### config.mk
export PLATFORM = ihp-sg13g2
export DESIGN_NAME = sar_search
export DESIGN_NICKNAME = d
export VERILOG_FILES = /design/src/rtl/sar_search_pkg.sv /design/src/rtl/sar_flag_check.sv /design/src/rtl/sar_search.sv
export SDC_FILE = /design/constraint.sdc
export NUM_CORES = 1
export LEC_CHECK = 0
export BUFFER_PORTS_ARGS = -buffer_cell sg13g2_buf_2
export CAP_MARGIN = 20
export CORE_AREA = 18 18 81 84
export DETAILED_ROUTE_END_ITERATION = 12
export DIE_AREA = 0 0 99 102
export GPL_ROUTABILITY_DRIVEN = 1
export SYNTH_ARGS = -nofsm -noshare
export SYNTH_HDL_FRONTEND = slang
export SYNTH_SLANG_ARGS = --single-unit
### constraint.sdc
create_clock -name clk -period 0.8 [get_ports clk]
set_input_delay 0.08 -clock clk [delete_from_list [all_inputs] [get_ports clk]]
set_output_delay 0.08 -clock clk [all_outputs]
set_load 0.005 [all_outputs]
### src/rtl/sar_search_pkg.sv
`default_nettype none
// ============================================================================
// Module      : sar_search_pkg
// Description : Shared types and constants for the successive-approximation
//               search controller: FSM state encoding, bit positions inside
//               the packed {agb, aeb, alb} flag vector, and the three legal
//               one-hot flag encodings.
// Revision    : 1.0 - initial release
// ============================================================================
package sar_search_pkg;

    // FSM states. ST_WAIT is only reachable when SAR_CMP_PIPE_EN is defined.
    typedef enum logic [1:0] {
        ST_IDLE  = 2'd0,
        ST_TRIAL = 2'd1,
        ST_WAIT  = 2'd2,
        ST_DONE  = 2'd3
    } state_t;

    // Bit positions inside the packed flag vector {agb, aeb, alb}.
    localparam int AGB = 2;
    localparam int AEB = 1;
    localparam int ALB = 0;

    // Legal (one-hot) flag encodings.
    localparam logic [2:0] c_flag_gt = 3'b100;
    localparam logic [2:0] c_flag_eq = 3'b010;
    localparam logic [2:0] c_flag_lt = 3'b001;

endpackage : sar_search_pkg
`default_nettype wire

### src/rtl/sar_flag_check.sv
`default_nettype none
// ============================================================================
// Module      : sar_flag_check
// Description : Combinational one-hot check of the comparator flag vector.
//               A well-behaved comparator asserts exactly one of agb/aeb/alb;
//               anything else (none, or more than one) is reported illegal.
// Ports       : flags   in  3 : packed {agb, aeb, alb}
//               flag_ok out 1 : 1 when flags is one of the legal encodings
// Revision    : 1.0 - initial release
// ============================================================================
module sar_flag_check
    import sar_search_pkg::*;
(
    input  logic [2:0] flags,
    output logic       flag_ok
);

    always_comb begin
        flag_ok = (flags == c_flag_gt) ||
                  (flags == c_flag_eq) ||
                  (flags == c_flag_lt);
    end

endmodule : sar_flag_check
`default_nettype wire

### src/rtl/sar_search.sv
`default_nettype none
// ============================================================================
// Module      : sar_search
// Description : Successive-approximation controller for a WIDTH-bit magnitude
//               comparator. Recovers the unknown value on comparator input 'a'
//               by driving trial values on input 'b', one bit per decision,
//               MSB first, with early exit on equality.
//
// Optional    : SAR_CMP_PIPE_EN - comparator output is registered; every trial
//               is held for a TRIAL cycle plus a WAIT cycle and the flags are
//               sampled at the end of WAIT (2 cycles per bit).
//
// Ports       : clk    in  1     : clock, rising edge
//               rst_n  in  1     : asynchronous active-low reset
//               start  in  1     : begin a search (sampled in IDLE only)
//               agb    in  1     : comparator flag, T >  trial
//               aeb    in  1     : comparator flag, T == trial
//               alb    in  1     : comparator flag, T <  trial
//               trial  out WIDTH : value for comparator input 'b'
//               busy   out 1     : search in progress
//               done   out 1     : one-cycle pulse, result final
//               result out WIDTH : recovered value, held until next search
//               err    out 1     : one-cycle pulse with done on illegal flags
// Revision    : 1.0 - initial release
// ============================================================================
module sar_search
    import sar_search_pkg::*;
#(
    parameter int WIDTH = 4
) (
    input  logic             clk,
    input  logic             rst_n,
    input  logic             start,
    input  logic             agb,
    input  logic             aeb,
    input  logic             alb,
    output logic [WIDTH-1:0] trial,
    output logic             busy,
    output logic             done,
    output logic [WIDTH-1:0] result,
    output logic             err
);

    localparam int IDX_W = (WIDTH > 1) ? $clog2(WIDTH) : 1;

    state_t            r_state;
    state_t            w_state_next;
    logic [IDX_W-1:0]  r_idx;       // bit currently under test
    logic [WIDTH-1:0]  r_partial;   // bits already decided (lower bits zero)
    logic [WIDTH-1:0]  r_result;
    logic              r_err;

    logic [2:0]        w_flags;
    logic              w_flag_ok;
    logic [WIDTH-1:0]  w_bit;
    logic [WIDTH-1:0]  w_trial;
    logic              w_sample;    // flags are consumed at the coming edge
    logic              w_last;
    logic              w_finish;    // this decision ends the search

    assign w_flags = {agb, aeb, alb};

    sar_flag_check u_flag_check (
        .flags   (w_flags),
        .flag_ok (w_flag_ok)
    );

    // r_partial only holds bits above r_idx, so OR-ing in the test bit never
    // carries and the trial stays within WIDTH bits.
    assign w_bit   = WIDTH'(1) << r_idx;
    assign w_trial = r_partial | w_bit;
    assign w_last  = (r_idx == '0);

`ifdef SAR_CMP_PIPE_EN
    // Registered comparator: flags for the current trial are valid in WAIT.
    assign w_sample = (r_state == ST_WAIT);
`else
    assign w_sample = (r_state == ST_TRIAL);
`endif

    assign w_finish = w_sample & (~w_flag_ok | w_flags[AEB] | w_last);

    // ------------------------------------------------------------------
    // State register
    // ------------------------------------------------------------------
    always_ff @(posedge clk or negedge rst_n) begin
        if (!rst_n) begin
            r_state <= ST_IDLE;
        end else begin
            r_state <= w_state_next;
        end
    end

    // ------------------------------------------------------------------
    // Next-state logic
    // ------------------------------------------------------------------
    always_comb begin
        w_state_next = r_state;
        case (r_state)
            ST_IDLE: begin
                if (start) begin
                    w_state_next = ST_TRIAL;
                end
            end
            ST_TRIAL, ST_WAIT: begin
                if (w_sample) begin
                    w_state_next = w_finish ? ST_DONE : ST_TRIAL;
                end else if (r_state == ST_TRIAL) begin
                    // Only reached with the registered comparator.
                    w_state_next = ST_WAIT;
                end else begin
                    // WAIT without the registered comparator is unreachable;
                    // fall back to IDLE rather than lock up.
                    w_state_next = ST_IDLE;
                end
            end
            ST_DONE: begin
                w_state_next = ST_IDLE;
            end
            default: begin
                w_state_next = ST_IDLE;
            end
        endcase
    end

    // ------------------------------------------------------------------
    // Outputs
    // ------------------------------------------------------------------
    always_comb begin
        busy  = (r_state == ST_TRIAL) || (r_state == ST_WAIT);
        done  = (r_state == ST_DONE);
        trial = busy ? w_trial : '0;
    end

    assign result = r_result;
    assign err    = r_err;

    // ------------------------------------------------------------------
    // Search datapath
    // ------------------------------------------------------------------
    always_ff @(posedge clk or negedge rst_n) begin
        if (!rst_n) begin
            r_idx     <= '0;
            r_partial <= '0;
            r_result  <= '0;
            r_err     <= 1'b0;
        end else begin
            // err is only ever high for the single DONE cycle.
            r_err <= 1'b0;

            if ((r_state == ST_IDLE) && start) begin
                r_idx     <= IDX_W'(WIDTH - 1);
                r_partial <= '0;
            end else if (w_sample) begin
                if (!w_flag_ok) begin
                    // Bits decided so far are the best available answer.
                    r_result <= r_partial;
                    r_err    <= 1'b1;
                end else if (w_flags[AEB]) begin
                    r_result <= w_trial;
                end else begin
                    if (w_flags[AGB]) begin
                        r_partial <= w_trial;
                    end
                    if (w_last) begin
                        r_result <= w_flags[AGB] ? w_trial : r_partial;
                    end else begin
                        r_idx <= r_idx - IDX_W'(1);
                    end
                end
            end
        end
    end

endmodule : sar_search
`default_nettype wire

### ihp-sg13g2_excerpts/config.mk
# From ihp-sg13g2/config.mk (excerpt)
# A value set with ?= is a default, which the design's own settings replace.
export DONT_USE_CELLS += \
sg13g2_lgcp_1 \
sg13g2_sighold \
sg13g2_slgcp_1 \
sg13g2_dfrbp_2
export CORE_MARGIN ?= 17.5
export PLACE_DENSITY ?= 0.65
export MIN_ROUTING_LAYER    ?= Metal2
export MAX_ROUTING_LAYER    ?= Metal5
### ihp-sg13g2_excerpts/tech.lef
# From ihp-sg13g2/lef/sg13g2_tech.lef (excerpt)
LAYER Metal2
  TYPE ROUTING ;
  DIRECTION VERTICAL ;
  PITCH 0.48 ;
  WIDTH 0.20 ;
END Metal2
LAYER Metal3
  TYPE ROUTING ;
  DIRECTION HORIZONTAL ;
  PITCH 0.42 ;
  WIDTH 0.20 ;
END Metal3
LAYER Metal4
  TYPE ROUTING ;
  DIRECTION VERTICAL ;
  PITCH 0.48 ;
  WIDTH 0.20 ;
END Metal4
LAYER Metal5
  TYPE ROUTING ;
  DIRECTION HORIZONTAL ;
  PITCH 0.42 ;
  WIDTH 0.20 ;
END Metal5
# From ihp-sg13g2/lef/sg13g2_stdcell.lef (excerpt)
SITE CoreSite
  CLASS CORE ;
  SIZE 0.48 BY 3.78 ;
END CoreSite
### ihp-sg13g2_excerpts/setRC.tcl
# From ihp-sg13g2/setRC.tcl (excerpt)
# kohm/um and pF/um, for estimates until the routed wires are extracted.
set_layer_rc -layer Metal2 -resistance 2.53519E-03 -capacitance 1.69121E-04
set_layer_rc -layer Metal3 -resistance 1.54329E-03 -capacitance 1.82832E-04
set_layer_rc -layer Metal4 -resistance 6.31424E-04 -capacitance 1.66454E-04
set_layer_rc -layer Metal5 -resistance 6.84051E-04 -capacitance 8.57431E-05
set_wire_rc -signal -resistance 2.07259E-03 -capacitance 1.73072E-04
set_wire_rc -clock -resistance 2.48603E-03 -capacitance 1.44812E-04
### ihp-sg13g2_excerpts/cells.lib
/* Excerpt of the cell library that the flow read, with its values unchanged. Cells: for some kinds
   of gate, the type with the most instances after synthesis. It also covers part of the worst setup
   path after synthesis. Some of that path's arcs have their delay table, with only the index points
   near the path's slews and loads. Of an arc's conditions, only those that set its delay on the
   path are kept. Everything else is left out. */
/* ihp-sg13g2/lib/sg13g2_stdcell_typ_1p20V_25C.lib */
library (sg13g2_stdcell_typ_1p20V_25C) {
  delay_model : table_lookup;
  capacitive_load_unit (1,pf);
  leakage_power_unit : "1pW";
  time_unit : "1ns";
  voltage_unit : "1V";
  nom_temperature : 25;
  nom_voltage : 1.2;
  operating_conditions (sg13g2_stdcell_typ_1p20V_25C) {
    process : 1;
    temperature : 25;
    voltage : 1.2;
  }
  lu_table_template (TIMING_DELAY_7x7ds1) {
    variable_1 : input_net_transition;
    variable_2 : total_output_net_capacitance;
  }
  cell (sg13g2_a21oi_1) {
    area : 9.072;
    cell_leakage_power : 114.477;
    pin (Y) {
      direction : "output";
      function : "!((A1*A2)+B1)";
    }
    pin (A1) {
      direction : "input";
      capacitance : 0.00301392;
    }
    pin (A2) {
      direction : "input";
      capacitance : 0.00304949;
    }
    pin (B1) {
      direction : "input";
      capacitance : 0.00287829;
    }
  }
  cell (sg13g2_dfrbpq_1) {
    area : 48.9888;
    cell_leakage_power : 510.516;
    pin (Q) {
      direction : "output";
      function : "IQ";
      timing () {
        related_pin : "CLK";
        timing_sense : non_unate;
        timing_type : rising_edge;
        cell_fall (TIMING_DELAY_7x7ds1) {
          index_1 ("0.0186, 0.0966");
          index_2 ("0.001, 0.0234");
          values ( \
            "0.154285, 0.209118", \
            "0.191894, 0.246853" \
          );
        }
      }
    }
    pin (CLK) {
      direction : "input";
      capacitance : 0.00276968;
    }
    pin (D) {
      direction : "input";
      capacitance : 0.00141962;
    }
    pin (RESET_B) {
      direction : "input";
      capacitance : 0.00508666;
    }
    ff (IQ,IQN) {
      clear : "RESET_B'";
      clocked_on : "CLK";
      next_state : "D";
    }
  }
  cell (sg13g2_inv_1) {
    area : 5.4432;
    cell_leakage_power : 63.0032;
    pin (Y) {
      direction : "output";
      function : "!(A)";
    }
    pin (A) {
      direction : "input";
      capacitance : 0.00286745;
    }
  }
  cell (sg13g2_mux2_1) {
    area : 18.144;
    pin (X) {
      direction : "output";
      function : "(!S*A0)+(S*A1)";
      timing () {
        related_pin : "S";
        timing_sense : negative_unate;
        timing_type : combinational;
        when : "(A0 * !A1)";
        cell_fall (TIMING_DELAY_7x7ds1) {
          index_1 ("0.0186, 0.0966");
          index_2 ("0.001, 0.0234, 0.039");
          values ( \
            "0.138607, 0.204684, 0.240811", \
            "0.171992, 0.237997, 0.274246" \
          );
        }
      }
    }
    pin (A0) {
      direction : "input";
      capacitance : 0.00278055;
    }
    pin (A1) {
      direction : "input";
      capacitance : 0.00288461;
    }
    pin (S) {
      direction : "input";
      capacitance : 0.00505031;
    }
  }
  cell (sg13g2_nand2b_2) {
    area : 14.5152;
    pin (Y) {
      direction : "output";
      function : "!(!A_N*B)";
      timing () {
        related_pin : "A_N";
        timing_sense : positive_unate;
        timing_type : combinational;
        cell_fall (TIMING_DELAY_7x7ds1) {
          index_1 ("0.0186, 0.0966");
          index_2 ("0.001, 0.0468");
          values ( \
            "0.0842136, 0.188233", \
            "0.122387, 0.226631" \
          );
        }
      }
    }
    pin (A_N) {
      direction : "input";
      capacitance : 0.00219968;
    }
    pin (B) {
      direction : "input";
      capacitance : 0.00561566;
    }
  }
  cell (sg13g2_nor2_1) {
    area : 7.2576;
    cell_leakage_power : 82.9235;
    pin (Y) {
      direction : "output";
      function : "!(A+B)";
    }
    pin (A) {
      direction : "input";
      capacitance : 0.00304068;
    }
    pin (B) {
      direction : "input";
      capacitance : 0.00291906;
    }
  }
  cell (sg13g2_nor3_2) {
    area : 16.3296;
    pin (Y) {
      direction : "output";
      function : "!(A+B+C)";
      timing () {
        related_pin : "B";
        timing_sense : negative_unate;
        timing_type : combinational;
        cell_rise (TIMING_DELAY_7x7ds1) {
          index_1 ("0.0186, 0.0966, 0.174");
          index_2 ("0.001, 0.0468");
          values ( \
            "0.0646975, 0.269395", \
            "0.0892436, 0.298488", \
            "0.103805, 0.324675" \
          );
        }
      }
    }
    pin (A) {
      direction : "input";
      capacitance : 0.00575969;
    }
    pin (B) {
      direction : "input";
      capacitance : 0.0057518;
    }
    pin (C) {
      direction : "input";
      capacitance : 0.00557185;
    }
  }
  cell (sg13g2_or2_1) {
    area : 9.072;
    pin (X) {
      direction : "output";
      function : "(A+B)";
      timing () {
        related_pin : "B";
        timing_sense : positive_unate;
        timing_type : combinational;
        cell_fall (TIMING_DELAY_7x7ds1) {
          index_1 ("0.0186, 0.0966");
          index_2 ("0.001, 0.0234, 0.039");
          values ( \
            "0.0860163, 0.150795, 0.186651", \
            "0.117977, 0.183621, 0.219802" \
          );
        }
      }
    }
    pin (A) {
      direction : "input";
      capacitance : 0.00246875;
    }
    pin (B) {
      direction : "input";
      capacitance : 0.00229712;
    }
  }
}
# --- Yosys cells after proc, flatten, opt, wreduce, memory -nomap -nowiden ---
# Cells that the tools add are included.
classes:
  addsub: 1
  n_eq_ne: 10
  shift: 1
  n_mux: 21
  n_bitwise: 6
  n_reduce_logical: 12
op_table:
  columns: ["operator", "count"]
  rows:
  - ["$mux 4", 9]
  - ["$mux 2", 8]
  - ["$pmux 2 s3", 1]
  - ["$reduce_and 3->1", 2]
  - ["$eq 2x2->1 const B", 2]
  - ["$logic_not 2->1", 2]
  - ["$ne 2x1->1 const B", 2]
  - ["$or 4x4->4", 1]
  - ["$reduce_and 4->1", 1]
  - ["$reduce_bool 2->1", 2]
  - ["$shl 1x2->4 const A", 1]
  - ["$eq 3x1->1 const B", 1]
  - ["$eq 3x2->1 const B", 1]
  - ["$eq 3x3->1 const B", 1]
  - ["$logic_or 1x1->1", 3]
  - ["$mux 1", 3]
  - ["$ne 3x2->1 const B", 1]
  - ["$eq 2x1->1 const B", 1]
  - ["$ne 2x2->1 const B", 1]
  - ["$not 1->1", 2]
  - ["$or 1x1->1", 2]
  - ["$reduce_or 2->1", 1]
  - ["$sub 2x1->2 const B", 1]
  - ["$and 1x1->1", 1]
  - ["$logic_and 1x1->1", 1]
totals:
  regBits: 13
  output_inout_bits: 11

# --- Depth between registers and ports, before layout ---
depth:
  depth_word: 10
  ltp_mapped: 4

# --- Hierarchy ---
# From an unflattened synthesis, not the netlist that was laid out.
unflattened:
  hier_cells: 68
  hier_area_um2: 1210.2
modules_own_cells:
  columns: ["mod", "instances", "cells_per_inst", "area_each_um2"]
  rows:
  - ["sar_search", 1, 65, 1170.3]
  - ["sar_flag_check", 1, 3, 39.9]

# --- Least setup slack after synthesis ---
# Ideal clock, no wire load.
synth_path:
  path_type: "reg2reg"
  from: "reg r_state[1]"
  to: "reg r_idx[0]"
  setup_ps: 119
  arrival_ps: 714
  setup_slack_ps: -33
  stages_incl_launch_ff: 5
  synth_period_minus_slack_ps: 833
  path_cell_list: "dfrbpq_1 nand2b_2 nor3_2 mux2_1 or2_1"
synth_via:
  elab_chain_cells: 4
synth_lines:
  columns: ["element", "line", "source"]
  rows:
  - ["start: declaration", "sar_search.sv:46", "state_t r_state;"]
  - ["start signal: assignment", "sar_search.sv:90", "r_state <= w_state_next;"]
  - ["$logic_not 2->1", "sar_search.sv:151", "if ((r_state == ST_IDLE) && start) begin"]
  - ["$logic_and 1x1->1", "sar_search.sv:151", null]
  - ["$ne 2x1->1 (no source line) / $reduce_bool 2->1 (equally long branches)", null, null]
  - ["$reduce_and 4->1 (no source line)", null, null]
  - ["end signal: assignment", "sar_search.sv:152", "r_idx <= IDX_W'(WIDTH - 1);"]
  - ["end signal: assignment", "sar_search.sv:168", "r_idx <= r_idx - IDX_W'(1);"]
  - ["end: declaration", "sar_search.sv:48", "logic [IDX_W-1:0] r_idx;"]
# Parallel ways exist; a longest one is shown, timed or not.
# A chain may end at the register's enable or synchronous reset.

# --- Worst setup path in the final report ---
layout_path:
  from: "reg r_state[0]"
  to: "reg r_idx[0]"
# Same word-level chain as after synthesis.

# --- The excerpt's cells in the synthesized netlist ---
synth_cell_usage:
  columns: ["cell_type", "count", "total_area_um2"]
  rows:
  - ["dfrbpq_1", 13, 636.9]
  - ["nor2_1", 12, 87.1]
  - ["inv_1", 7, 38.1]
  - ["a21oi_1", 6, 54.4]
  - ["mux2_1", 5, 90.7]
  - ["nor3_2", 1, 16.3]
  - ["nand2b_2", 1, 14.5]
  - ["or2_1", 1, 9.1]
  - ["types not in the excerpt (9)", 19, 226.8]
  - ["all cells", 65, 1173.9]

# --- Cell delays on the worst setup path before layout ---
# Ideal clock, no wire load.
synth_launch:
  path_type: "reg2reg"
  launch_clk_at_ns: 0.0000
synth_path_arcs:
  columns: ["cell_type", "pins", "edge_in_out", "in_slew_ns", "output_load_pF", "arc_delay_ns"]
  rows:
  - ["dfrbpq_1", "CLK to Q", "rise to fall", 0.0000, 0.0162, 0.1824]
  - ["nand2b_2", "A_N to Y", "fall to fall", 0.0579, 0.0196, 0.1459]
  - ["nor3_2", "B to Y", "fall to rise", 0.0797, 0.0082, 0.1168]
  - ["mux2_1", "S to X", "rise to fall", 0.0966, 0.0022, 0.1756]
  - ["or2_1", "B to X", "fall to fall", 0.0338, 0.0014, 0.0935]
synth_capture:
  arrival_ns: 0.7143
  required_ns: 0.6808
  setup_slack_ns: -0.0335

==> results.ini <==
[floorplanning]
start_util = 0.293
die_h_um = 102
core_mm2 = 0.00401
row_count = 17
dieArea_mm2 = 0.0101
taps = 0
die_w_um = 99
ioPinCount = 17

[timing]
final.setup.tns_ps = -939
maxSlewHeadroom = 0.945
finalMaxSlewViolations = 0
period_needed_ps = 885
hold_violations = 0
setup_ws_ps = -85.3
rsz0062_at_grt = true
timing.hold.ws_ps = 92.4
post-route-period-util = 1.11
final-setup-viol-count = 15
clock_skew_ps = 9.95
max_slew.worst_pin.slew_ps = 139
drv_fanout = 0
timing.fmax_ghz = 1.13

[final_layout]
area_delta_synth_final_pct = 37.9
fin_nets = 117
final_cell_mix = buf_2, buf_1, dfrbpq_1
drive_gt1_frac = 0.427
n_antenna_cell = 0
final_common_cell = buf_2
stdcell_count = 110

[setup_path]
worstSetupPathType = reg -> reg
crit_required_ps = 880
endpoint_kind = flip-flop
startpoint_type = flip-flop
cp_max_fo = 4
crit_arrival_ps = 960
slowest_stage = dfrbpq_1
max_stage_delay_ps = 200
path_cells = buf_1 > nand2b_2 > nor3_2 > mux2_1 > or2_1

[placed_design]
io_buffers = 16
routabilityCongestion = 0.440
placed_cells = 98
hpwlAfterDp_um = 1740

[worst_hold_path]
hold_path.class = in -> reg

[drt]
drt_iter0_drc = 22
wl_metal4_um = 24
wl_metal3_um = 822
post_drt_wl_per_cell_um = 20.4
final_antenna_net_count = 0
wl_metal2_um = 1400
via_count = 579
drc = 0
drt_wl_total_um = 2250
drt_pass1_iterations = 4
routed_via_density = 5.26

[pwr]
irDropWorstVdd_uv = 3990
power_w = 0.00259
pwr_density_cell_mw_per_mm2 = 1600
leakagePower_nw = 158

[global_route]
grt_antenna_before_repair = 0
grt_max_degree = 8
grt_pass1_wl_um = 3720
grt_usage = 0.0336
grt-ovfl-total = 0
grt_pass1_vias = 600

[synthesis]
synth_cells = 65
syn_area_mm2 = 0.00117
yosysWarningCount = 1
postSynthAreaPerCell_um2 = 18.1
syn_nets = 71
ys_ff_latch = 13
seq_area_frac_synth = 0.543
synth_cell_type_count = 17

[cts]
root_buffer = buf_2
cts_hold_buf = 0
clk_pin_slew_ps = 80
clk_latency_ps = 180
clk_path_buf_depth = 2
clock_sinks = 13
numCtsBuffers = 3
cts_tree = done
cts_max_level = 1

[status]
violations = setup timing
outcome = finished with violations

[run]
maxCapViolations = 0

[final timing paths]
check / from / endpoint / slack, ps / depth (start not counted)
setup / recovery: r_state[0]$_DFFE_PN0P_ / r_idx[0]$_DFFE_PN0P_ / -90 / 5
hold / removal: start / r_state[0]$_DFFE_PN0P_ / 90 / 3
setup reg to reg: r_state[0]$_DFFE_PN0P_ / r_idx[0]$_DFFE_PN0P_ / -90 / 5
hold reg to reg: r_partial[2]$_DFFE_PN0P_ / r_partial[2]$_DFFE_PN0P_ / 310 / 2
max in group asynchronous: rst_n / result[0]$_DFFE_PN0P_ / 470 / 2
min in group asynchronous: rst_n / r_partial[2]$_DFFE_PN0P_ / 130 / 1
[Yosys cell counts (all sizes together)]
master,count,area [um2]
nor4,1,21.8
inv,7,38.1
dfrbpq,13,637
nor2b,2,18.1
nor3,4,43.5
a21oi,7,68.9
nor2,13,98.0
nand2b,2,23.6
mux2,5,90.7
and2,2,18.1
a21o,5,63.5
xnor2,3,43.5
or2,1,9.07
[kinds of logic after synthesis]
kind of cell,share of synthesized area
AND/OR/NAND/NOR,0.198
flip-flops,0.543
AO/OA/AOI/OAI,0.113
buffers and inverters,0.0325
multiplexers,0.0773
XOR/XNOR,0.0371
[layout make-up]
class                   instances  area (um2)
clock inverters                 1        5.44
multi-input cells              45         543
repair buffers                 41         363
fillers                       256        2390
flip-flops and latches         13         640
clock buffers                   3        27.2
inverters                       7        39.9
[routing by layer]
layer	vias up	share of wire	GRT usage
Metal4	0	0.011	0
Metal1	315	-	-
Metal2	256	0.62	0.0973
Metal5	-	0	0
Metal3	8	0.37	0.0427
[metrics by stage]
| stage | setup slack, ps | utilization | area, um2 |
|---|---|---|---|
| after detailed placement | -62.9 | 0.363 | 1460 |
| after global routing | -137 | 0.404 | 1620 |
| final | -85.3 | 0.404 | 1620 |
| after floorplan | -25.7 | - | 1180 |
| after global placement | -50.0 | 0.363 | 1460 |
| after CTS | -85.4 | 0.398 | 1590 |
[repair_timing]
item | 4_1_cts | 5_1_grt
resized for setup | 14 | 4
setup buffers | 6 | 3
endpoints found under the setup margin | 15 | 17
pin swaps | 7 | 10
[flip-flops by register name, summed over array words and instances, names as in the netlist]
signal     cells
result         4
r_state        2
r_idx          2
err            1
r_partial      4
[report_power, final]
group	internal [W]	switching, W	total, W
Combinational	0.000633	0.000485	0.00112
Sequential	0.00118	0.0000748	0.00125
Clock	0.0000794	0.000137	0.000216
Total	0.00189	0.000696	0.00259
[critical path: cells and delay by family, from the launching register on]
family | cells | cell delay (ps)
buffers and inverters | 1 | 70
flip-flops | 1 | 200
multiplexers | 1 | 190
AND/OR/NAND/NOR | 3 | 330
Note: power is estimated with default switching activity, not from simulation.
